==> config.mk <==
export PLATFORM = ihp-sg13g2
export DESIGN_NAME = instruction_queue
export DESIGN_NICKNAME = d
export VERILOG_FILES = /design/src/rtl/ir_pkg.sv /design/src/rtl/iq_mem.sv /design/src/rtl/instruction_queue.sv
export SDC_FILE = /design/constraint.sdc
export NUM_CORES = 1
export LEC_CHECK = 0
export ABC_CLOCK_PERIOD_IN_PS = 3100
export BUFFER_PORTS_ARGS = -buffer_cell sg13g2_buf_2
export CORE_MARGIN = 20
export CORE_UTILIZATION = 61
export DETAILED_ROUTE_END_ITERATION = 8
export PLACE_DENSITY_LB_ADDON = 0.25
export SLEW_MARGIN = 20
export SYNTH_ARGS = -nofsm -noshare
export SYNTH_HDL_FRONTEND = slang
export SYNTH_SLANG_ARGS = --single-unit
==> constraint.sdc <==
create_clock -name clk -period 3.1 [get_ports clk]
set_input_delay 0.31 -clock clk [delete_from_list [all_inputs] [get_ports clk]]
set_output_delay 0.31 -clock clk [all_outputs]
set_load 0.005 [all_outputs]
==> src/rtl/ir_pkg.sv <==
// Shared definitions for the instruction queue.
// Contents: default word/opcode/depth constants, operand-width helper, and the
// packed instr_t view {opcode, operand} of a default-sized instruction word.
package ir_pkg;

  localparam int unsigned IQ_INSTR_W = 8;
  localparam int unsigned IQ_OPC_W   = 4;
  localparam int unsigned IQ_DEPTH   = 4;

  // Operand occupies whatever the opcode leaves in the low bits.
  function automatic int unsigned operand_w(input int unsigned instr_w,
                                            input int unsigned opc_w);
    return instr_w - opc_w;
  endfunction

  typedef struct packed {
    logic [IQ_OPC_W-1:0]            opcode;
    logic [IQ_INSTR_W-IQ_OPC_W-1:0] operand;
  } instr_t;

endpackage

==> src/rtl/iq_mem.sv <==
// Storage array for the instruction queue.
// DEPTH x INSTR_W words, synchronous write, asynchronous read, cleared on reset.
// Ports:
//   clk, reset   - clock, asynchronous active-high reset
//   i_we         - write enable
//   i_waddr      - write address
//   i_wdata      - write data
//   i_raddr      - read address
//   o_rdata      - read data (combinational from i_raddr)
module iq_mem #(
  parameter int unsigned INSTR_W = 8,
  parameter int unsigned DEPTH   = 4
) (
  input  logic                       clk,
  input  logic                       reset,
  input  logic                       i_we,
  input  logic [$clog2(DEPTH)-1:0]   i_waddr,
  input  logic [INSTR_W-1:0]         i_wdata,
  input  logic [$clog2(DEPTH)-1:0]   i_raddr,
  output logic [INSTR_W-1:0]         o_rdata
);

  logic [INSTR_W-1:0] r_mem [DEPTH];

  always_ff @(posedge clk or posedge reset) begin
    if (reset) begin
      r_mem <= '{default: '0};
    end else if (i_we) begin
      r_mem[i_waddr] <= i_wdata;
    end
  end

  assign o_rdata = r_mem[i_raddr];

endmodule

==> src/rtl/instruction_queue.sv <==
// Instruction queue between fetch and decode: a small FIFO with flush.
// Optional feature macro: IQ_BYPASS_EN -- when defined, an empty queue passes
// instr_in straight to the decoder outputs in the same cycle.
// Ports:
//   clk, reset            - clock, asynchronous active-high reset
//   fetch_valid/ready     - push handshake, instr_in is the pushed word
//   dec_valid/ready       - pop handshake, opcode/operand show the head word
//   flush                 - discard all entries at the next edge
//   count                 - current occupancy
module instruction_queue
  import ir_pkg::*;
#(
  parameter int unsigned INSTR_W = IQ_INSTR_W,
  parameter int unsigned OPC_W   = IQ_OPC_W,
  parameter int unsigned DEPTH   = IQ_DEPTH
) (
  input  logic                       clk,
  input  logic                       reset,
  input  logic                       fetch_valid,
  output logic                       fetch_ready,
  input  logic [INSTR_W-1:0]         instr_in,
  output logic                       dec_valid,
  input  logic                       dec_ready,
  output logic [OPC_W-1:0]           opcode,
  output logic [INSTR_W-OPC_W-1:0]   operand,
  input  logic                       flush,
  output logic [$clog2(DEPTH):0]     count
);

  localparam int unsigned AW    = $clog2(DEPTH);
  localparam int unsigned CW    = AW + 1;
  localparam int unsigned OPR_W = operand_w(INSTR_W, OPC_W);

  logic [AW-1:0]      r_wr_ptr;
  logic [AW-1:0]      r_rd_ptr;
  logic [CW-1:0]      r_count;
  logic               w_full;
  logic               w_empty;
  logic               w_byp;
  logic               w_push;
  logic               w_pop;
  logic [INSTR_W-1:0] w_rdata;
  logic [INSTR_W-1:0] w_head;

  assign w_full  = (r_count == CW'(DEPTH));
  assign w_empty = (r_count == '0);

`ifdef IQ_BYPASS_EN
  assign w_byp  = w_empty && fetch_valid;
  assign w_head = w_empty ? instr_in : w_rdata;
`else
  assign w_byp  = 1'b0;
  assign w_head = w_rdata;
`endif

  // fetch_ready depends on state only, so a full queue never accepts a push
  // alongside a pop.
  assign fetch_ready = !w_full;
  assign dec_valid   = !w_empty || w_byp;
  assign w_pop       = !w_empty && dec_ready;
  // A bypassed word consumed this cycle is never written.
  assign w_push      = fetch_valid && !w_full && !(w_byp && dec_ready);

  iq_mem #(
    .INSTR_W (INSTR_W),
    .DEPTH   (DEPTH)
  ) u_mem (
    .clk     (clk),
    .reset   (reset),
    .i_we    (w_push && !flush),
    .i_waddr (r_wr_ptr),
    .i_wdata (instr_in),
    .i_raddr (r_rd_ptr),
    .o_rdata (w_rdata)
  );

  always_ff @(posedge clk or posedge reset) begin
    if (reset) begin
      r_wr_ptr <= '0;
      r_rd_ptr <= '0;
      r_count  <= '0;
    end else if (flush) begin
      r_wr_ptr <= '0;
      r_rd_ptr <= '0;
      r_count  <= '0;
    end else begin
      // Pointers are AW bits wide, so increments wrap modulo DEPTH.
      if (w_push) r_wr_ptr <= r_wr_ptr + 1'b1;
      if (w_pop)  r_rd_ptr <= r_rd_ptr + 1'b1;
      unique case ({w_push, w_pop})
        2'b10:   r_count <= r_count + 1'b1;
        2'b01:   r_count <= r_count - 1'b1;
        default: r_count <= r_count;
      endcase
    end
  end

  assign opcode  = dec_valid ? w_head[INSTR_W-1 -: OPC_W] : '0;
  assign operand = dec_valid ? w_head[OPR_W-1:0]          : '0;
  assign count   = r_count;

endmodule

==> reports/qor.yml, run 1 <==
fin_total_pwr_w: 0.00126
clock-sinks: 39
rsz0062_at_grt: "false"
initial_core_util_pct: 64.8
seqPwrFrac_pct: 70.1
timing.final.crit_period_ns: 1.54
avgSynthCellArea_um2: 23.9
p_sw_w: 0.000205
start_kind: "flip-flop"
multiInputGateArea_mm2: 0.00142
slowest_stage: "dfrbpq_1"
fp-row-count: 19
grt_usage_pct: 5.87
pin_count: 26
detail_route.first_pass.iterations: 4
wl_per_cell_um: 28.5
cts_tree: "done"
cts_hold_buf: 0
synth_comb_area_leader: "multiplexers"
clkLatencyLatePin_ns: 0.22
vdd_drop_max_uv: 3870
power_density_mw_per_mm2: 330
cts.clk_slew.worst_paths_ns: 0.04
yosysUniqueCellTypes: 31
areaGrowthSynthToFinish_pct: 8.12
ys_warn_count: 1
max_stage_delay_ns: 0.32
crit_required_ns: 2.79
drc: 0
ys.flop_type: "dfrbpq_1"
dp_hpwl_um: 4020
antenna_cells: 0
io_buffers: 25
regToRegSetupSlack_ns: 1.66
synth_compound_area_share_pct: 3.29
pwr-share-clk_pct: 16.9
syn-num-nets: 161
synthCells: 148
p_leak_nw: 126
seq_area_mm2: 0.00191
finalSetupViolations: 0
core-area_mm2: 0.00545
dp_slack_ns: 1.59
status: "finished clean"
combPwrFrac_pct: 13.0
htree_num_levels: 3
synth-simple-area-share_pct: 9.61
numCtsBuffers: 9
die_area_mm2: 0.0135
hold_viol_final: 0
synth_seq_cells: 39
hold_path.class: "in2reg"
die_w_um: 116
drv_fanout: 0
clock_skew_ns: 0.00347
viasPerCell: 6.56
drive_above_1_share_pct: 21.5
clock_path_buffers: 2
switching_share_pct: 16.2
taps: 0
ant_nets: 0
path_class: "reg2out"
cp.arrival_ns: 1.23
syn_area_mm2: 0.00353
setup_ws_ns: 1.56
path_buf_inv: 2
path_cells: "buf_1 -> mux4_1 -> and2_1 -> buf_2"
drt_iter0_markers: 38
cts-resized-gates: 0
antenna_found_initial: 0
fin_tns_setup_ns: 0
die_h_um: 116
cts_root_buffer: "buf_4"
synth_xor_area_share_pct: 1.64
finalMaxSlewViolations: 0
p_int_w: 0.00106
critPathTopFamily: "buffers and inverters"
nNetsFinal: 200
gp_congestion: 0.517
grt_remaining_overflow: 0
tightest_slew_ns: 0.737
grt_pass1_wl_um: 8680
ys_seq_area_share_pct: 54.1
muxShareOfSynthArea_pct: 25.6
period_share_pct: 49.6
grt_max_degree: 9
finalWirelength_um: 5300
crit_fanout: 6
maxSlewHeadroom_pct: 70.6
maxCapViolations: 0
cts_setup_buffers: 0
end_kind: "primary output"
layout.filler_cells: 241
max_freq_mhz: 650
num_vias: 1220
grt_pass1_vias: 1381
==> layout make-up <==
class / instances / share of cell area [%]
Clock buffer: 9 / 3.42
Clock inverter: 1 / 0.143
Inverter: 5 / 0.856
Multi-Input combinational cell: 94 / 37.1
Sequential cell: 39 / 50.0
Timing Repair Buffer: 38 / 8.41
==> cell usage after synthesis, types with 2 or more instances <==
master | number | area [um^2]
a21oi_1 | 3 | 27.2
and2_1 | 10 | 90.7
buf_2 | 3 | 27.2
buf_4 | 3 | 43.5
buf_8 | 2 | 47.2
dfrbpq_1 | 39 | 1910
inv_1 | 4 | 21.8
mux2_1 | 33 | 599
mux4_1 | 8 | 305
nand2_1 | 6 | 43.5
nand2b_1 | 2 | 18.1
nand3_1 | 5 | 45.4
nor2_1 | 6 | 43.5
nor2_2 | 2 | 21.8
o21ai_1 | 4 | 36.3
xnor2_1 | 2 | 29.0
xor2_1 | 2 | 29.0
==> flip-flops by register name (all words and copies together), names as in the netlist <==
name         flops
r_rd_ptr         2
count            3
u_mem.r_mem     32
r_wr_ptr         2
==> power groups by stage <==
stage	Combinational [W]	Sequential [W]	Clock, W
2_1_floorplan	0.000133	0.000874	0
3_3_place_gp	0.000158	0.000888	0
3_5_place_dp	0.000164	0.000893	0
4_1_cts	0.000166	0.000885	0.000216
5_1_grt	0.000179	0.000893	0.000235
6_report	0.000164	0.000884	0.000214
==> placed cells by master, fill, tap and decap left out, drive strengths merged <==
master,count
a21o,1
nor3,1
nand2b,2
xnor2,2
o21ai,4
nand3,5
a21oi,4
nand3b,1
inv,6
nand2,6
nor2b,1
xor2,2
mux4,8
or2,1
buf,47
dfrbpq,39
mux2,33
or3,1
nor2,8
nand4,1
a22oi,1
a221oi,1
and2,11
==> per-stage QoR <==
| step | cells | instance area (um^2) | utilization, % | hold WS, ns |
|---|---|---|---|---|
| final | 186 | 3820 | 70.1 | 0.273 |
| after global routing | 186 | 3820 | 70.1 | 0.270 |
| after CTS | 186 | 3820 | 70.1 | 0.267 |
| after detailed placement | 176 | 3680 | 67.6 | 0.310 |
| after global placement | 176 | 3680 | 67.6 | 0.308 |
| after floorplan | 148 | 3530 | - | 0.299 |
==> worst register-to-register path: cells and delay by family (launching register included) <==
kind	cells	stage delay (ns)
and+or+nand+nor	3	0.79
muxes	1	0.27
DFF	1	0.23
buffers and inverters	1	0.03
==> worst paths after layout <==
| check | cells past startpoint | endpoint | startpoint |
|---|---|---|---|
| setup / recovery | 4 | opcode[1] | r_rd_ptr[0] |
| hold / removal | 2 | r_rd_ptr[1] | flush |
| setup reg to reg | 5 | u_mem.r_mem[3] | count[1] |
| hold reg to reg | 1 | u_mem.r_mem[8] | u_mem.r_mem[8] |
| max in group asynchronous | 4 | u_mem.r_mem[24] | reset |
| min in group asynchronous | 2 | u_mem.r_mem[6] | reset |
==> layer usage <==
layer	up-vias	GRT usage, %	wire length, um
Metal1	636	-	-
Metal2	558	14.7	2850
Metal3	26	9.30	2340
Metal4	0	0.140	109
Metal5	-	0	0
==> cell families (layout without fill, tap and decap cells) <==
logic type,Yosys count,in the layout
buffers and inverters,15,53
multiplexers,41,41
AO/OA/AOI/OAI,11,11
flip-flops,39,39
AND/OR/NAND/NOR,38,38
XOR/XNOR,4,4
No activity file was read; power rests on OpenSTA's default activity.
==> inputs of run 2 (changes only) <==
--- a/config.mk
+++ b/config.mk
@@ -5,10 +5,10 @@
 export SDC_FILE = /design/constraint.sdc
 export NUM_CORES = 1
 export LEC_CHECK = 0
-export ABC_CLOCK_PERIOD_IN_PS = 3100
+export ABC_CLOCK_PERIOD_IN_PS = 1600
 export BUFFER_PORTS_ARGS = -buffer_cell sg13g2_buf_2
 export CORE_MARGIN = 20
-export CORE_UTILIZATION = 61
+export CORE_UTILIZATION = 57
 export DETAILED_ROUTE_END_ITERATION = 8
 export PLACE_DENSITY_LB_ADDON = 0.25
 export SLEW_MARGIN = 20
==> constraint.sdc (replaced) <==
create_clock -name clk -period 1.6 [get_ports clk]
set_input_delay 0.16 -clock clk [delete_from_list [all_inputs] [get_ports clk]]
set_output_delay 0.16 -clock clk [all_outputs]
set_load 0.005 [all_outputs]
==> reports/qor.yml, run 2 (synthesized netlist as in run 1, its figures left out) <==
gp_congestion: 0.485  # was 0.517
top_register: "u_mem.r_mem"  # unchanged
cp.arrival_ns: 1.19  # was 1.23 ns
rr_endpoint: "u_mem.r_mem[2]"  # was u_mem.r_mem[3]
dr_wl_metal4_um: 58  # was 109 um
numCtsBuffers: 9  # unchanged
clock_skew_ns: 0.00352  # was 0.00347 ns
status: "finished clean"  # unchanged
cts_hold_buf: 0  # unchanged
rsz0062_at_grt: "false"  # unchanged
drive_above_1_share_pct: 21.8  # was 21.5%
ant_nets: 0  # unchanged
nNetsFinal: 202  # was 200
reg2regPathDepth: 5  # unchanged
grt_max_degree: 9  # unchanged
power_density_mw_per_mm2: 639  # was 330 mW/mm^2
most-common-layout-cells: "dfrbpq_1 (39), mux2_1 (33), buf_2 (26), buf_1 (14), and2_1 (10)"  # was dfrbpq_1 (39), mux2_1 (33), buf_2 (25), buf_1 (13), and2_1 (10)
period_share_pct: 84.1
maxSlewHeadroom_pct: 75.7  # was 70.6%
tightest_slew_ns: 0.610  # was 0.737 ns
regToRegSetupSlack_ns: 0.30  # was 1.66 ns
num_vias: 1228  # was 1220
drv_fanout: 0  # unchanged
start_kind: "flip-flop"  # unchanged
cts-resized-gates: 0  # unchanged
fin_tns_setup_ns: 0  # unchanged
seq_area_mm2: 0.00191  # unchanged
areaGrowthSynthToFinish_pct: 8.58  # was 8.12%
crit_required_ns: 1.44  # was 2.79 ns
die_h_um: 119  # was 116 um
metal2_length_um: 3050  # was 2850 um
crit_end: "operand[3]"  # was opcode[1]
wl_per_cell_um: 29.4  # was 28.5 um
cts_root_buffer: "buf_4"  # unchanged
vdd_drop_max_uv: 5280  # was 3870 uV
fin_util_pct: 64.8  # was 70.1%
clkLatencyLatePin_ns: 0.22  # about the same
detail_route.first_pass.iterations: 4  # unchanged
grt_remaining_overflow: 0  # unchanged
viasPerCell: 6.53  # was 6.56
grt_usage_pct: 5.75  # was 5.87%
maxCapViolations: 0  # unchanged
wl_metal3_um: 2430  # was 2340 um
final_common_cell: "dfrbpq_1"  # unchanged
highest-signal-layer: "Metal4"  # unchanged
pin_count: 26  # unchanged
hold_viol_final: 0  # unchanged
taps: 0  # unchanged
clock_path_buffers: 2  # unchanged
initial_core_util_pct: 59.7  # was 64.8%
drc: 0  # unchanged
p_leak_nw: 153  # was 126 nW
crit_start: "r_rd_ptr[1]"  # was r_rd_ptr[0]
finalWirelength_um: 5530  # was 5300 um
grt_pass1_wl_um: 8630  # was 8680 um
dp_hpwl_um: 4130  # was 4020 um
clock-sinks: 39  # unchanged
drt_iter0_markers: 49  # was 38
fp-row-count: 20  # was 19
cts.clk_slew.worst_paths_ns: 0.04  # about the same
crit_fanout: 7  # was 6
hold_path.class: "in2reg"  # unchanged
htree_num_levels: 3  # unchanged
die_area_mm2: 0.0141  # was 0.0135 mm^2
die_w_um: 119  # was 116 um
multiInputGateArea_mm2: 0.00142  # unchanged
max_freq_mhz: 743
cts_setup_buffers: 0  # unchanged
io_buffers: 25  # unchanged
grt_pass1_vias: 1308  # was 1381
timing.final.crit_period_ns: 1.35
antenna_found_initial: 0  # unchanged
finalMaxSlewViolations: 0  # unchanged
antenna_cells: 0  # unchanged
path_class: "reg2out"  # unchanged
end_kind: "primary output"  # unchanged
largest_reg_flops: 32  # unchanged
cts_tree: "done"  # unchanged
finalSetupViolations: 0  # unchanged
core-area_mm2: 0.00591  # was 0.00545 mm^2
layout.filler_cells: 284  # was 241
timing.rr.start: "count[1]"  # unchanged
[run 2: area by class of cell]
cell class / instances / share of cell area [%]
repair buffers: 40 / 8.80
inverters: 5 / 0.852
multi-input cells: 94 / 37.0
flip-flops and latches: 39 / 49.8
clock inverters: 1 / 0.142
clock buffers: 9 / 3.41
[run 2: per-stage QoR]
step | instance area (um^2) | worst slack, ns | power (W) | hold WS, ns | std cells
after floorplan | 3530 | 0.553 | 0.00195 | 0.213 | 148
after global routing | 3830 | 0.197 | 0.00252 | 0.118 | 188
after global placement | 3700 | 0.273 | 0.00203 | 0.308 | 178
after CTS | 3830 | 0.253 | 0.00246 | 0.110 | 188
after detailed placement | 3700 | 0.265 | 0.00205 | 0.310 | 178
final | 3830 | 0.254 | 0.00245 | 0.120 | 188
[run 2: how the worst min path moves through the flow]
| stage | startpoint | to | slack (ns) | depth (start not counted) |
|---|---|---|---|---|
| final | flush | r_rd_ptr[1] | 0.12 | 2 |
| after floorplan | flush | count[1] | 0.21 | 1 |
| after global placement | u_mem.r_mem[26] | u_mem.r_mem[26] | 0.31 | 1 |
| after global routing | flush | count[1] | 0.12 | 2 |
| after detailed placement | u_mem.r_mem[11] | u_mem.r_mem[11] | 0.31 | 1 |
| after CTS | flush | count[1] | 0.11 | 2 |
[run 2: power breakdown]
part,switching (W),internal [W],total [W]
sequential,0.0000849,0.00163,0.00171
clock,0.000209,0.000208,0.000417
combinational,0.000108,0.000212,0.000320
total,0.000402,0.00205,0.00245
[run 2: per-layer routing]
layer	global-route usage (%)	up-vias
Metal4	0	0
Metal1	-	637
Metal2	14.7	579
Metal5	0	-
Metal3	9.05	12
[run 2: worst max-delay path, cell delays in order, from the launching register on]
cell and delay [ns]:
dfrbpq_1 0.34, buf_1 0.21, mux4_1 0.27, and2_1 0.08
buf_2 0.07
==> inputs of run 3 (changes only) <==
--- a/config.mk
+++ b/config.mk
@@ -5,7 +5,7 @@
 export SDC_FILE = /design/constraint.sdc
 export NUM_CORES = 1
 export LEC_CHECK = 0
-export ABC_CLOCK_PERIOD_IN_PS = 1600
+export ABC_CLOCK_PERIOD_IN_PS = 1400
 export BUFFER_PORTS_ARGS = -buffer_cell sg13g2_buf_2
 export CORE_MARGIN = 20
 export CORE_UTILIZATION = 57
==> constraint.sdc (replaced) <==
create_clock -name clk -period 1.4 [get_ports clk]
set_input_delay 0.14 -clock clk [delete_from_list [all_inputs] [get_ports clk]]
set_output_delay 0.14 -clock clk [all_outputs]
set_load 0.005 [all_outputs]
==> reports/qor.yml, run 3 (synthesized netlist as in run 1, its figures left out) <==
finalWirelength_um: 5630  # was 5530 um
crit_fanout: 7  # unchanged
start_kind: "flip-flop"  # unchanged
min_from: "flush"  # unchanged
grt_usage_pct: 5.91  # was 5.75%
grt_pass1_wl_um: 8920  # was 8630 um
dp_hpwl_um: 4070  # was 4130 um
areaGrowthSynthToFinish_pct: 9.66  # was 8.58%
path_class: "reg2out"  # unchanged
antenna_cells: 0  # unchanged
end_kind: "primary output"  # unchanged
core-area_mm2: 0.00591  # unchanged
clock_path_buffers: 2  # unchanged
power_density_mw_per_mm2: 725  # was 639 mW/mm^2
cts_tree: "done"  # unchanged
largest_reg_flops: 32  # unchanged
path_cells: "buf_1 -> mux4_1 -> and2_1 -> buf_2"  # unchanged
cts_root_buffer: "buf_4"  # unchanged
whs_path_depth: 2  # unchanged
antenna_found_initial: 0  # unchanged
die_w_um: 119  # unchanged
drc: 0  # unchanged
rsz0062_at_grt: "false"  # unchanged
max_freq_mhz: 796
clock-sinks: 39  # unchanged
cts.clk_slew.worst_paths_ns: 0.04  # about the same
finalMaxSlewViolations: 0  # unchanged
initial_core_util_pct: 59.7  # unchanged
max_stage_delay_ns: 0.36  # was 0.34 ns
regToRegSetupSlack_ns: 0.21  # was 0.30 ns
period_share_pct: 89.8
pin_count: 26  # unchanged
layout.filler_cells: 261  # was 284
rr_endpoint: "u_mem.r_mem[14]"  # was u_mem.r_mem[2]
p_leak_nw: 155  # was 153 nW
setup_ws_ns: 0.143  # was 0.254 ns
holdPathEnd: "r_rd_ptr[0]"  # was r_rd_ptr[1]
grt_max_degree: 9  # unchanged
crit_required_ns: 1.26  # was 1.44 ns
htree_num_levels: 3  # unchanged
hold_viol_final: 0  # unchanged
dp_slack_ns: -0.00371  # was 0.265 ns
grt_pass1_vias: 1346  # was 1308
top_register: "u_mem.r_mem"  # unchanged
vdd_drop_max_uv: 5600  # was 5280 uV
drv_fanout: 0  # unchanged
num_vias: 1255  # was 1228
detail_route.first_pass.iterations: 4  # unchanged
cp.arrival_ns: 1.12  # was 1.19 ns
crit_start: "r_rd_ptr[0]"  # was r_rd_ptr[1]
taps: 0  # unchanged
most-common-layout-cells: "dfrbpq_1 (39), mux2_1 (33), buf_2 (27), buf_1 (16)"  # was dfrbpq_1 (39), mux2_1 (33), buf_2 (26), buf_1 (14), and2_1 (10)
status: "finished clean"  # unchanged
nNetsFinal: 206  # was 202
grt_remaining_overflow: 0  # unchanged
timing.rr.start: "count[1]"  # unchanged
maxSlewHeadroom_pct: 78.1  # was 75.7%
io_buffers: 25  # unchanged
drt_iter0_markers: 82  # was 49
reg2regPathDepth: 5  # unchanged
timing.final.crit_period_ns: 1.26
die_h_um: 119  # unchanged
drive_above_1_share_pct: 22.4  # was 21.8%
hold_path.class: "in2reg"  # unchanged
gp_congestion: 0.486  # was 0.485
wl_per_cell_um: 29.3  # was 29.4 um
fin_util_pct: 65.5  # was 64.8%
clock_skew_ns: 0.00476  # was 0.00352 ns
die_area_mm2: 0.0141  # unchanged
finalSetupViolations: 0  # unchanged
maxCapViolations: 0  # unchanged
slowest_stage: "dfrbpq_1"  # unchanged
fp-row-count: 20  # unchanged
ant_nets: 0  # unchanged
tightest_slew_ns: 0.550  # was 0.610 ns
clkLatencyLatePin_ns: 0.22  # about the same
final_common_cell: "dfrbpq_1"  # unchanged
viasPerCell: 6.54  # was 6.53
numCtsBuffers: 9  # unchanged
[run 3: timing repair]
item	in CTS	in global routing
setup buffers	0	1
resized for setup	0	0
endpoints found under the setup margin	3	8
hold endpoints to repair	0	0
hold buffers	0	0
pin swaps	1	0
[run 3: metal layers]
layer	GRT usage, %	up-vias	routed length (um)	share of wire (%)
Metal1	-	649	-	-
Metal4	0	0	84	1.5
Metal3	9.56	20	2520	45
Metal5	0	-	0	0
Metal2	14.7	586	3030	54
[run 3: worst max path at each step]
| stage | to | cells after the start | slack (ns) |
|---|---|---|---|
| floorplan | count[0] | 1 | 0.37 |
| global placement | u_mem.r_mem[6] | 5 | 0.08 |
| detailed placement | u_mem.r_mem[7] | 5 | -0.004 |
| CTS | u_mem.r_mem[4] | 5 | 0.01 |
| global route | opcode[2] | 5 | 0.04 |
| finish | operand[3] | 4 | 0.14 |
[run 3: cell type report]
type	instances	area (um^2)	area share, %
Clock buffer	9	131	3.37
Timing Repair Buffer	44	376	9.70
Inverter	5	32.7	0.843
Sequential cell	39	1910	49.3
Multi-Input combinational cell	94	1420	36.6
Clock inverter	1	5.44	0.141
[run 3: stage by stage]
step           area [um^2]  hold WS (ns)  cells  total power (W)  TNS (ns)
2_1_floorplan         3530         0.193    148          0.00223         0
3_3_place_gp          3720         0.308    181          0.00232         0
3_5_place_dp          3720         0.310    181          0.00234  -0.00371
4_1_cts               3860        0.0913    191          0.00282         0
5_1_grt               3870        0.0933    192          0.00291         0
6_report              3870        0.0903    192          0.00281         0
[run 3: power by group]
part           switching, W  internal [W]
Sequential        0.0000990       0.00186
Clock              0.000247      0.000238
Combinational      0.000120      0.000243
Total              0.000466       0.00234
[run 3: critical path: cells and delay by family (launching register included)]
family        cells  cell delay (ns)
flops             1             0.36
buf+inv           2             0.28
simple gates      1             0.08
mux               1             0.16
